## config.mk

```make
export PLATFORM = ihp-sg13g2
export DESIGN_NAME = cam_pixel_packer
export DESIGN_NICKNAME = d
export VERILOG_FILES = /design/src/rtl/cam_pixel_packer.sv
export SDC_FILE = /design/constraint.sdc
export NUM_CORES = 1
export LEC_CHECK = 0
export BUFFER_PORTS_ARGS = -buffer_cell sg13g2_buf_2
export CORE_MARGIN = 20
export CORE_UTILIZATION = 30
export DETAILED_ROUTE_END_ITERATION = 12
export PLACE_DENSITY = 0.51
export SYNTH_ARGS = -nofsm -noshare
export SYNTH_HDL_FRONTEND = slang
export SYNTH_SLANG_ARGS = --single-unit
```

## constraint.sdc

```tcl
create_clock -name I_clk -period 2.2 [get_ports I_clk]
set_input_delay 0 -clock I_clk [delete_from_list [all_inputs] [get_ports I_clk]]
set_output_delay 0 -clock I_clk [all_outputs]
set_load 0.01 [all_outputs]
```

## src/rtl/cam_pixel_packer.sv

```systemverilog
// Camera-side pixel assembler: gathers sensor bytes into RGB565 words for the frame buffer vin port,
// with byte-order selection, RAW8 expansion, crop window, 2:1 decimation and odd-line detection.
module cam_pixel_packer #(
    parameter int   DIN_W  = 10,
    parameter int   CNT_W  = 12,
    parameter logic VS_POL = 1'b1
) (
    input  logic             I_clk,
    input  logic             I_rst_n,
    input  logic             I_vsync,
    input  logic             I_href,
    input  logic [DIN_W-1:0] I_data,
    input  logic [1:0]       I_mode,
    input  logic             I_dec,
    input  logic [CNT_W-1:0] I_crop_x,
    input  logic [CNT_W-1:0] I_crop_y,
    input  logic [CNT_W-1:0] I_crop_w,
    input  logic [CNT_W-1:0] I_crop_h,
    output logic             O_vs_n,
    output logic             O_de,
    output logic [15:0]      O_data,
    output logic             O_line_err,
    output logic             O_err_sticky,
    output logic [CNT_W-1:0] O_lines
);
    localparam logic [1:0]       MODE_LSB  = 2'd1;
    localparam logic [1:0]       MODE_RAW8 = 2'd2;
    localparam logic [CNT_W-1:0] CNT_ZERO  = {CNT_W{1'b0}};
    localparam logic [CNT_W-1:0] CNT_MAX   = {CNT_W{1'b1}};
    localparam logic [CNT_W-1:0] CNT_ONE   = {{(CNT_W-1){1'b0}}, 1'b1};

    logic             vs_act_s, vs_prev_r, href_prev_r;
    logic             frame_start_s, href_fall_s;
    logic [1:0]       mode_r;
    logic             dec_r;
    logic [CNT_W-1:0] crop_x_r, crop_y_r, crop_w_r, crop_h_r;
    logic             phase_r;
    logic [7:0]       byte_s, byte0_r;
    logic [CNT_W-1:0] x_r, y_r;
    logic             x_over_r, y_over_r;
    logic             byte_en_s, wide_s, pix_done_s, odd_s;
    logic             x_in_s, y_in_s, dec_ok_s, keep_s;
    logic [CNT_W:0]   x_end_s, y_end_s;
    logic [15:0]      pix_s;
    logic             data_unused_s;

    assign byte_s        = I_data[DIN_W-1 -: 8];
    assign data_unused_s = ^I_data;
    assign vs_act_s      = (I_vsync == VS_POL);
    assign frame_start_s = vs_act_s && !vs_prev_r;
    assign href_fall_s   = href_prev_r && !I_href;
    assign byte_en_s     = I_href && !vs_act_s;
    assign wide_s        = (mode_r != MODE_RAW8);
    assign pix_done_s    = byte_en_s && (!wide_s || phase_r);
    assign odd_s         = href_fall_s && phase_r && wide_s;

    // Window ends use one extra bit so crop_x+crop_w cannot wrap; x/y_over mark positions past saturation
    assign x_end_s  = {1'b0, crop_x_r} + {1'b0, crop_w_r};
    assign y_end_s  = {1'b0, crop_y_r} + {1'b0, crop_h_r};
    assign x_in_s   = (x_r >= crop_x_r) &&
                      ((crop_w_r == CNT_ZERO) || (!x_over_r && ({1'b0, x_r} < x_end_s)));
    assign y_in_s   = (y_r >= crop_y_r) &&
                      ((crop_h_r == CNT_ZERO) || (!y_over_r && ({1'b0, y_r} < y_end_s)));
    assign dec_ok_s = !dec_r || (!x_r[0] && !y_r[0]);
    assign keep_s   = x_in_s && y_in_s && dec_ok_s;

    // Pixel word for the byte completing this cycle
    always_comb begin
        pix_s = {byte0_r, byte_s};
        case (mode_r)
            MODE_LSB:  pix_s = {byte_s, byte0_r};
            MODE_RAW8: pix_s = {byte_s[7:3], byte_s[7:2], byte_s[7:3]};
            default:   pix_s = {byte0_r, byte_s};
        endcase
    end

    // Sync edge tracking, per-frame configuration latch and previous-frame line count
    always_ff @(posedge I_clk) begin
        if (!I_rst_n) begin
            vs_prev_r   <= 1'b0;
            href_prev_r <= 1'b0;
            mode_r      <= 2'd0;
            dec_r       <= 1'b0;
            crop_x_r    <= CNT_ZERO;
            crop_y_r    <= CNT_ZERO;
            crop_w_r    <= CNT_ZERO;
            crop_h_r    <= CNT_ZERO;
            O_lines     <= CNT_ZERO;
        end else begin
            vs_prev_r   <= vs_act_s;
            href_prev_r <= I_href;
            if (frame_start_s) begin
                mode_r   <= I_mode;
                dec_r    <= I_dec;
                crop_x_r <= I_crop_x;
                crop_y_r <= I_crop_y;
                crop_w_r <= I_crop_w;
                crop_h_r <= I_crop_h;
                O_lines  <= y_r;
            end
        end
    end

    // Byte phase, held first byte and saturating pixel column counter
    always_ff @(posedge I_clk) begin
        if (!I_rst_n) begin
            phase_r  <= 1'b0;
            byte0_r  <= 8'h00;
            x_r      <= CNT_ZERO;
            x_over_r <= 1'b0;
        end else if (!I_href) begin
            phase_r  <= 1'b0;
            x_r      <= CNT_ZERO;
            x_over_r <= 1'b0;
        end else if (byte_en_s) begin
            phase_r <= wide_s && !phase_r;
            if (wide_s && !phase_r) begin
                byte0_r <= byte_s;
            end
            if (pix_done_s) begin
                if (x_r == CNT_MAX) begin
                    x_over_r <= 1'b1;
                end else begin
                    x_r <= x_r + CNT_ONE;
                end
            end
        end else begin
            phase_r <= 1'b0;
        end
    end

    // Saturating line counter; frame start wins over a coincident href fall
    always_ff @(posedge I_clk) begin
        if (!I_rst_n) begin
            y_r      <= CNT_ZERO;
            y_over_r <= 1'b0;
        end else if (frame_start_s) begin
            y_r      <= CNT_ZERO;
            y_over_r <= 1'b0;
        end else if (href_fall_s) begin
            if (y_r == CNT_MAX) begin
                y_over_r <= 1'b1;
            end else begin
                y_r <= y_r + CNT_ONE;
            end
        end
    end

    // Registered outputs, all with one cycle of latency so sync and data stay aligned
    always_ff @(posedge I_clk) begin
        if (!I_rst_n) begin
            O_vs_n       <= 1'b1;
            O_de         <= 1'b0;
            O_data       <= 16'h0000;
            O_line_err   <= 1'b0;
            O_err_sticky <= 1'b0;
        end else begin
            O_vs_n     <= !vs_act_s;
            O_de       <= pix_done_s && keep_s;
            O_line_err <= odd_s;
            if (pix_done_s && keep_s) begin
                O_data <= pix_s;
            end
            if (odd_s) begin
                O_err_sticky <= 1'b1;
            end else if (frame_start_s) begin
                O_err_sticky <= 1'b0;
            end
        end
    end

endmodule

```

==> results of run 1 <==
power breakdown:
part           switching, mW  internal, mW
Clock                  0.906          2.16
Combinational          0.339         0.328
Sequential            0.0483          3.03
per-stage QoR:
stage | TNS (ns) | instances | power [mW] | worst slack [ns] | instance area, sq um
floorplan | 0 | 1196 | 3.509 | 0.03838 | 16010
global placement | -0.5495 | 1326 | 3.678 | -0.06628 | 16950
detailed placement | -1.030 | 1326 | 3.681 | -0.09046 | 16950
CTS | -0.6785 | 1458 | 6.864 | -0.07137 | 19740
global route | -5.226 | 1469 | 7.080 | -0.3359 | 19840
finish | -2.233 | 1469 | 6.819 | -0.1631 | 19840
critical path, stage by stage, from the launching register on:
cell      delay [ns]
dfrbpq_2        0.19
a22oi_1         0.11
buf_1           0.10
buf_1           0.09
nor4_1          0.07
nor4_2          0.20
or4_1           0.16
nand3_1         0.14
buf_1           0.10
nor3_1          0.12
nor4_2          0.06
nor4_2          0.16
nor3_2          0.06
o21ai_1         0.19
a21oi_2         0.17
or4_1           0.26
o21ai_1         0.05
cell type report:
type | instances | area (sq um)
inverter | 43 | 235.9
clock inverter | 8 | 43.55
fill | 3155 | 29310
tie | 120 | 870.9
timing repair buffer | 324 | 3255
multi-input combinational | 805 | 8045
sequential | 120 | 5884
clock buffer | 49 | 1504
logic make-up after synthesis:
logic type      after synthesis  synth area share, %
compound gates              239                16.05
xor+xnor                     57                5.464
simple gates                503                30.25
buf+inv                     151                8.639
mux                           6               0.7189
other cells                   1              0.04793
flops                       120                38.82
routing by layer:
metal | GRT usage (%) | up-vias
Metal5 | 0 | -
Metal4 | 0 | 0
Metal3 | 10.46 | 101
Metal1 | - | 4396
Metal2 | 15.74 | 3557
cell usage in the layout, fill, tap and decap left out, types with 2 or more instances in the layout:
master / synthesis / layout
nand3_1: 34 / 34
dfrbpq_2: 0 / 3
nor4_2: 3 / 6
a21o_1: 20 / 19
or2_1: 20 / 20
buf_1: 81 / 136
inv_1: 42 / 50
nor3_2: 19 / 23
buf_4: 8 / 2
buf_16: 1 / 16
nor2_2: 2 / 4
a221oi_1: 23 / 23
nand2b_1: 94 / 94
nor4_1: 19 / 16
xnor2_1: 37 / 37
a21o_2: 1 / 2
nand2_1: 124 / 123
o21ai_1: 57 / 57
a21oi_1: 121 / 117
or4_1: 6 / 6
nand3b_1: 11 / 11
nor2_1: 72 / 70
dfrbpq_1: 120 / 117
and4_1: 2 / 2
tiehi: 1 / 120
dlygate4sd3_1: 0 / 64
or3_1: 4 / 4
nand4_1: 15 / 15
mux2_1: 6 / 6
and3_1: 7 / 7
buf_8: 11 / 39
and2_1: 15 / 15
nor3_1: 29 / 25
xor2_1: 20 / 20
buf_2: 7 / 116
a21oi_2: 8 / 12
a22oi_1: 9 / 9
nor2b_1: 25 / 25
how the worst max path moves through the flow:
stage	cells past startpoint	from	slack (ns)	end
6_report	16	crop_w_r[1]	-0.16	O_data[4]
3_3_place_gp	15	crop_w_r[1]	-0.07	O_de
4_1_cts	16	crop_w_r[0]	-0.07	O_data[7]
5_1_grt	17	crop_w_r[1]	-0.34	O_data[7]
3_5_place_dp	15	crop_w_r[1]	-0.09	O_de
2_1_floorplan	17	crop_w_r[0]	0.04	O_data[3]
registers in the layout, indices dropped and copies added (netlist names), 2 cells and up:
name and count:
O_data 16, O_lines 12, byte0_r 8, crop_h_r 12, crop_w_r 12, crop_x_r 12, crop_y_r 12, mode_r 2
x_r 12, y_r 12
what timing repair did:
| action | 4_1_cts | 5_1_grt |
|---|---|---|
| gates resized for setup | 19 | 5 |
| pin swaps | 31 | 18 |
| endpoints found under the hold margin | 83 | 0 |
| setup buffers | 11 | 11 |
| hold buffers | 64 | 0 |
| setup endpoints to repair | 17 | 17 |
==> flow_metrics.py, run 1 <==
metrics = {
    "sta": {
        "finalHoldViolations": 0,
        "slew-limit-headroom_pct": 73.45,
        "drv_fanout": 1,
        "hold_slack_ns": 0.1692,
        "max_freq_ghz": 0.4232,
        "slew_viol_final": 0,
        "worst_slew_pin_slew_ns": 0.6657,
        "skew_ns": 0.01965,
        "timing.final.crit_share_pct": 107.4,
        "rsz0062_at_grt": "yes",
        "layout_min_cycle_time_ns": 2.363,
        "final.setup.worst_slack_ns": -0.1631,
        "setup_viol": 17,
    },
    "finish": {
        "final_nets": 1528,
        "final_util_pct": 40.37,
        "drive_gt1_share_pct": 15.45,
        "area_growth_pct": 31.01,
        "diodes": 0,
    },
    "global_route": {
        "overflow": 0,
        "grt.total_usage_pct": 6.417,
        "antenna_found_initial": 0,
        "grt_first_pass_wirelength_mm": 52.74,
        "grt_pass1_vias": 8248,
        "grt_start_max_net_pins": 17,
    },
    "floorplanning": {
        "fp.dieArea_sq_um": 70050,
        "die_w_um": 264.7,
        "coreArea_sq_um": 49140,
        "ios": 97,
        "n_tap_cell": 0,
        "dieHeight_um": 264.7,
        "rows": 58,
        "initial_utilization_pct": 30.81,
    },
    "synthesis": {
        "synth_seq_area_share_pct": 38.82,
        "ys_warn_count": 1,
        "synth.distinct_cells": 39,
        "synth_top_area_share_pct": 38.82,
        "synth_area_leader_cell": "dfrbpq_1",
        "synth.area.top_cells": "dfrbpq_1, a21oi_1, nand2_1",
        "syn_avg_cell_area_sq_um": 14.06,
        "yosysMostFrequentCell": "nand2_1",
        "ys.flop_type": "dfrbpq_1",
        "synthTopCellsByCount": "nand2_1, a21oi_1, dfrbpq_1",
        "syn-cell-area_sq_um": 15140,
        "synth_cells": 1077,
        "synth-seq-cells": 120,
    },
    "setup_path": {
        "cp-end-kind": "flop",
        "reg2reg_slack_ns": -0.16,
        "critPathKind": "reg -> reg",
        "cp_max_fo": 5,
        "r2r-start": "crop_w_r[1]",
        "critPathLaunchType": "flop",
        "worstPathArrival_ns": 2.60,
        "reg2reg_to": "O_data[4]",
        "reg2reg_depth": 16,
        "worstPathRequired_ns": 2.44,
    },
    "cts": {
        "cts_tree": "built",
        "cts_made_buffers": 49,
        "clock_latency_ns": 0.38,
        "clock-sinks": 120,
        "cts-root-buf": "buf_8",
        "clk_pin_slew_worst_paths_ns": 0.03,
        "htreeDepth": 5,
        "clk_path_buf_depth": 3,
    },
    "flow_run": {
        "max_cap_viol_count": 0,
    },
    "routing": {
        "dr_wl_metal4_um": 513,
        "dr_wl_metal3_mm": 15.04,
        "ant_nets": 0,
        "drt_first_pass_iters": 4,
        "wire_per_inst_um": 23.06,
        "wirelength_mm": 33.87,
        "drt_iter0_markers": 311,
        "viasPerCell": 5.483,
        "drcViolationCount": 0,
        "wl_metal2_mm": 18.32,
        "top_layer": "Metal4",
        "num_vias": 8054,
    },
    "place": {
        "place_congestion": 0.4953,
        "dp_hpwl_mm": 26.02,
        "io_buffers": 94,
    },
    "min_path": {
        "whs_endpoint": "crop_y_r[3]",
        "min_path_cells": 4,
        "hold_start": "I_crop_y[3]",
        "hold_class": "in -> reg",
    },
    "power": {
        "powerDensity_nw_per_um2": 343.7,
        "p_leak_nw": 1932,
        "vdd_drop_max_uv": 8216,
    },
    "outcome": {
        "status": "finished with violations",
        "violations": "max-fanout violations, negative setup slack",
    },
}
Note: power is estimated with default switching activity, not from simulation.
==> run 2: changes to the inputs <==
--- a/config.mk
+++ b/config.mk
@@ -5,11 +5,12 @@
 export SDC_FILE = /design/constraint.sdc
 export NUM_CORES = 1
 export LEC_CHECK = 0
-export BUFFER_PORTS_ARGS = -buffer_cell sg13g2_buf_2
 export CORE_MARGIN = 20
 export CORE_UTILIZATION = 30
 export DETAILED_ROUTE_END_ITERATION = 12
-export PLACE_DENSITY = 0.51
+export DONT_BUFFER_PORTS = 1
+export PLACE_DENSITY = 0.49
+export SKIP_CTS_REPAIR_TIMING = 1
 export SYNTH_ARGS = -nofsm -noshare
 export SYNTH_HDL_FRONTEND = slang
 export SYNTH_SLANG_ARGS = --single-unit
==> run 2 against run 1 <==
The run ends with negative hold slack, max-fanout violations, negative setup slack unresolved. Die area stayed put. Combinational power shrank 3%. Register-to-register slack improved by 0.04 ns. Worst hold slack got worse by 0.19 ns. Worst setup slack better by 0.043 ns. Sequential share of layout area increased by 0.95 points. Core utilization down 1.3 points. Via count fell by 4.3%. Non-clock buffer count shrank 78. Power is 0.12% lower. Wire length down 1.5%. First-iteration DRC count shrank 19%. Critical endpoint is now O_data[1]. Largest cell class unchanged.
==> flow_metrics.py, run 2 (synthesis gave the netlist of run 1 again) <==
metrics = {
    "floorplanning": {
        "coreArea_sq_um": 49140,
        "fp.dieArea_sq_um": 70050,
        "ios": 97,
        "n_tap_cell": 0,
        "initial_utilization_pct": 30.81,
        "die_w_um": 264.7,
        "dieHeight_um": 264.7,
        "rows": 58,
    },
    "setup_path": {
        "cp-end-kind": "flop",
        "cp_max_fo": 8,
        "worstPathRequired_ns": 2.45,
        "worstPathArrival_ns": 2.57,
        "critPathKind": "reg -> reg",
        "critPathLaunchType": "flop",
    },
    "global_route": {
        "overflow": 0,
        "grt_pass1_vias": 7827,
        "antenna_found_initial": 0,
        "grt_start_max_net_pins": 17,
        "grt_first_pass_wirelength_mm": 50.67,
        "grt.total_usage_pct": 6.255,
    },
    "routing": {
        "dr_wl_metal4_um": 140,
        "ant_nets": 0,
        "drt_first_pass_iters": 4,
        "wirelength_mm": 33.35,
        "drt_iter0_markers": 252,
        "num_vias": 7708,
        "dr_wl_metal3_mm": 16.26,
        "drcViolationCount": 0,
        "wire_per_inst_um": 23.98,
        "viasPerCell": 5.541,
        "wl_metal2_mm": 16.96,
    },
    "place": {
        "dp_hpwl_mm": 25.81,
        "placedInstanceArea_sq_um": 16290,
        "place_congestion": 0.4980,
        "io_buffers": 0,
        "post-place-ws_ns": -0.1360,
    },
    "sta": {
        "setup_viol": 17,
        "final.setup.worst_slack_ns": -0.1197,
        "finalHoldViolations": 1,
        "slew_viol_final": 0,
        "layout_min_cycle_time_ns": 2.320,
        "worst_slew_pin_slew_ns": 0.2847,
        "hold_slack_ns": -0.02042,
        "timing.final.crit_share_pct": 105.4,
        "rsz0062_at_grt": "yes",
        "drv_fanout": 2,
        "max_freq_ghz": 0.4311,
        "slew-limit-headroom_pct": 88.65,
        "skew_ns": 0.01979,
    },
    "power": {
        "vdd_drop_max_uv": 4193,
        "p_leak_nw": 1962,
        "total_power_mw": 6.811,
        "powerDensity_nw_per_um2": 354.5,
    },
    "finish": {
        "layout_common_cells": "buf_1, nand2_1, tiehi, dfrbpq_1, a21oi_1",
        "area_growth_pct": 26.89,
        "postLayoutCellArea_sq_um": 19210,
        "diodes": 0,
        "final_common_cell": "buf_1",
        "final_nets": 1450,
        "largest_register_ff_count": 16,
        "drive_gt1_share_pct": 9.777,
        "final_util_pct": 39.10,
        "regMostFlops": "O_data",
    },
    "cts": {
        "clock-sinks": 120,
        "clock_latency_ns": 0.38,
        "cts-root-buf": "buf_8",
        "cts_made_buffers": 49,
        "clk_pin_slew_worst_paths_ns": 0.03,
        "clk_path_buf_depth": 3,
        "cts_tree": "built",
        "htreeDepth": 5,
    },
    "flow_run": {
        "max_cap_viol_count": 0,
    },
    "min_path": {
        "hold_class": "in -> reg",
    },
    "outcome": {
        "violations": "negative hold slack, max-fanout violations, negative setup slack",
        "status": "finished with violations",
    },
}
## run 2: stage by stage
stage | hold WS, ns | TNS (ns) | cells
floorplan | 0.08041 | 0 | 1196
global placement | 0.09154 | -0.7470 | 1255
detailed placement | 0.09213 | -1.619 | 1255
CTS | -0.3137 | -2.121 | 1312
global route | 0.002684 | -3.431 | 1391
finish | -0.02042 | -1.175 | 1391
## run 2: layout make-up
cell class	count	area (sq um)
inverter	43	235.9
sequential	120	5882
tie	120	870.9
multi-input combinational	805	8076
timing repair buffer	246	2602
clock inverter	8	43.55
fill	3174	29930
clock buffer	49	1504
## run 2: routing by layer
| layer | part of all wire (%) | vias up | GRT usage, % |
|---|---|---|---|
| Metal1 | - | 4231 | - |
| Metal2 | 51 | 3434 | 13.99 |
| Metal3 | 49 | 43 | 11.26 |
| Metal4 | 0.42 | 0 | 0 |
| Metal5 | 0 | - | 0 |
## run 2: worst max-delay path, stage by stage, from the launching register on
cell and delay, ns:
dfrbpq_2 0.19, a22oi_1 0.10, o21ai_1 0.14, a21o_2 0.19, buf_1 0.08, buf_1 0.07, buf_1 0.06, nand4_1 0.04
nand3_1 0.15, nor2_1 0.17, nand2b_1 0.09, a221oi_1 0.16, nor3_2 0.08, o21ai_1 0.10, buf_2 0.12, a21o_2 0.19
buf_2 0.11, a21oi_1 0.07, nor3_2 0.09
## run 2: path summary, 6_finish.rpt
kind                                  start        end  slack [ns]  cells past startpoint
worst max-delay path            crop_w_r[1]  O_data[1]       -0.12                     18
worst min-delay path                 I_href     y_r[0]       -0.02                      5
worst max register to register  crop_w_r[1]  O_data[1]       -0.12                     18
worst min register to register     y_over_r   y_over_r        0.30                      2
## run 2: where the power goes
part           total [mW]  internal [mW]  switching [mW]
registers            3.08           3.03          0.0481
logic               0.648          0.314           0.334
clock network        3.08           2.16           0.917
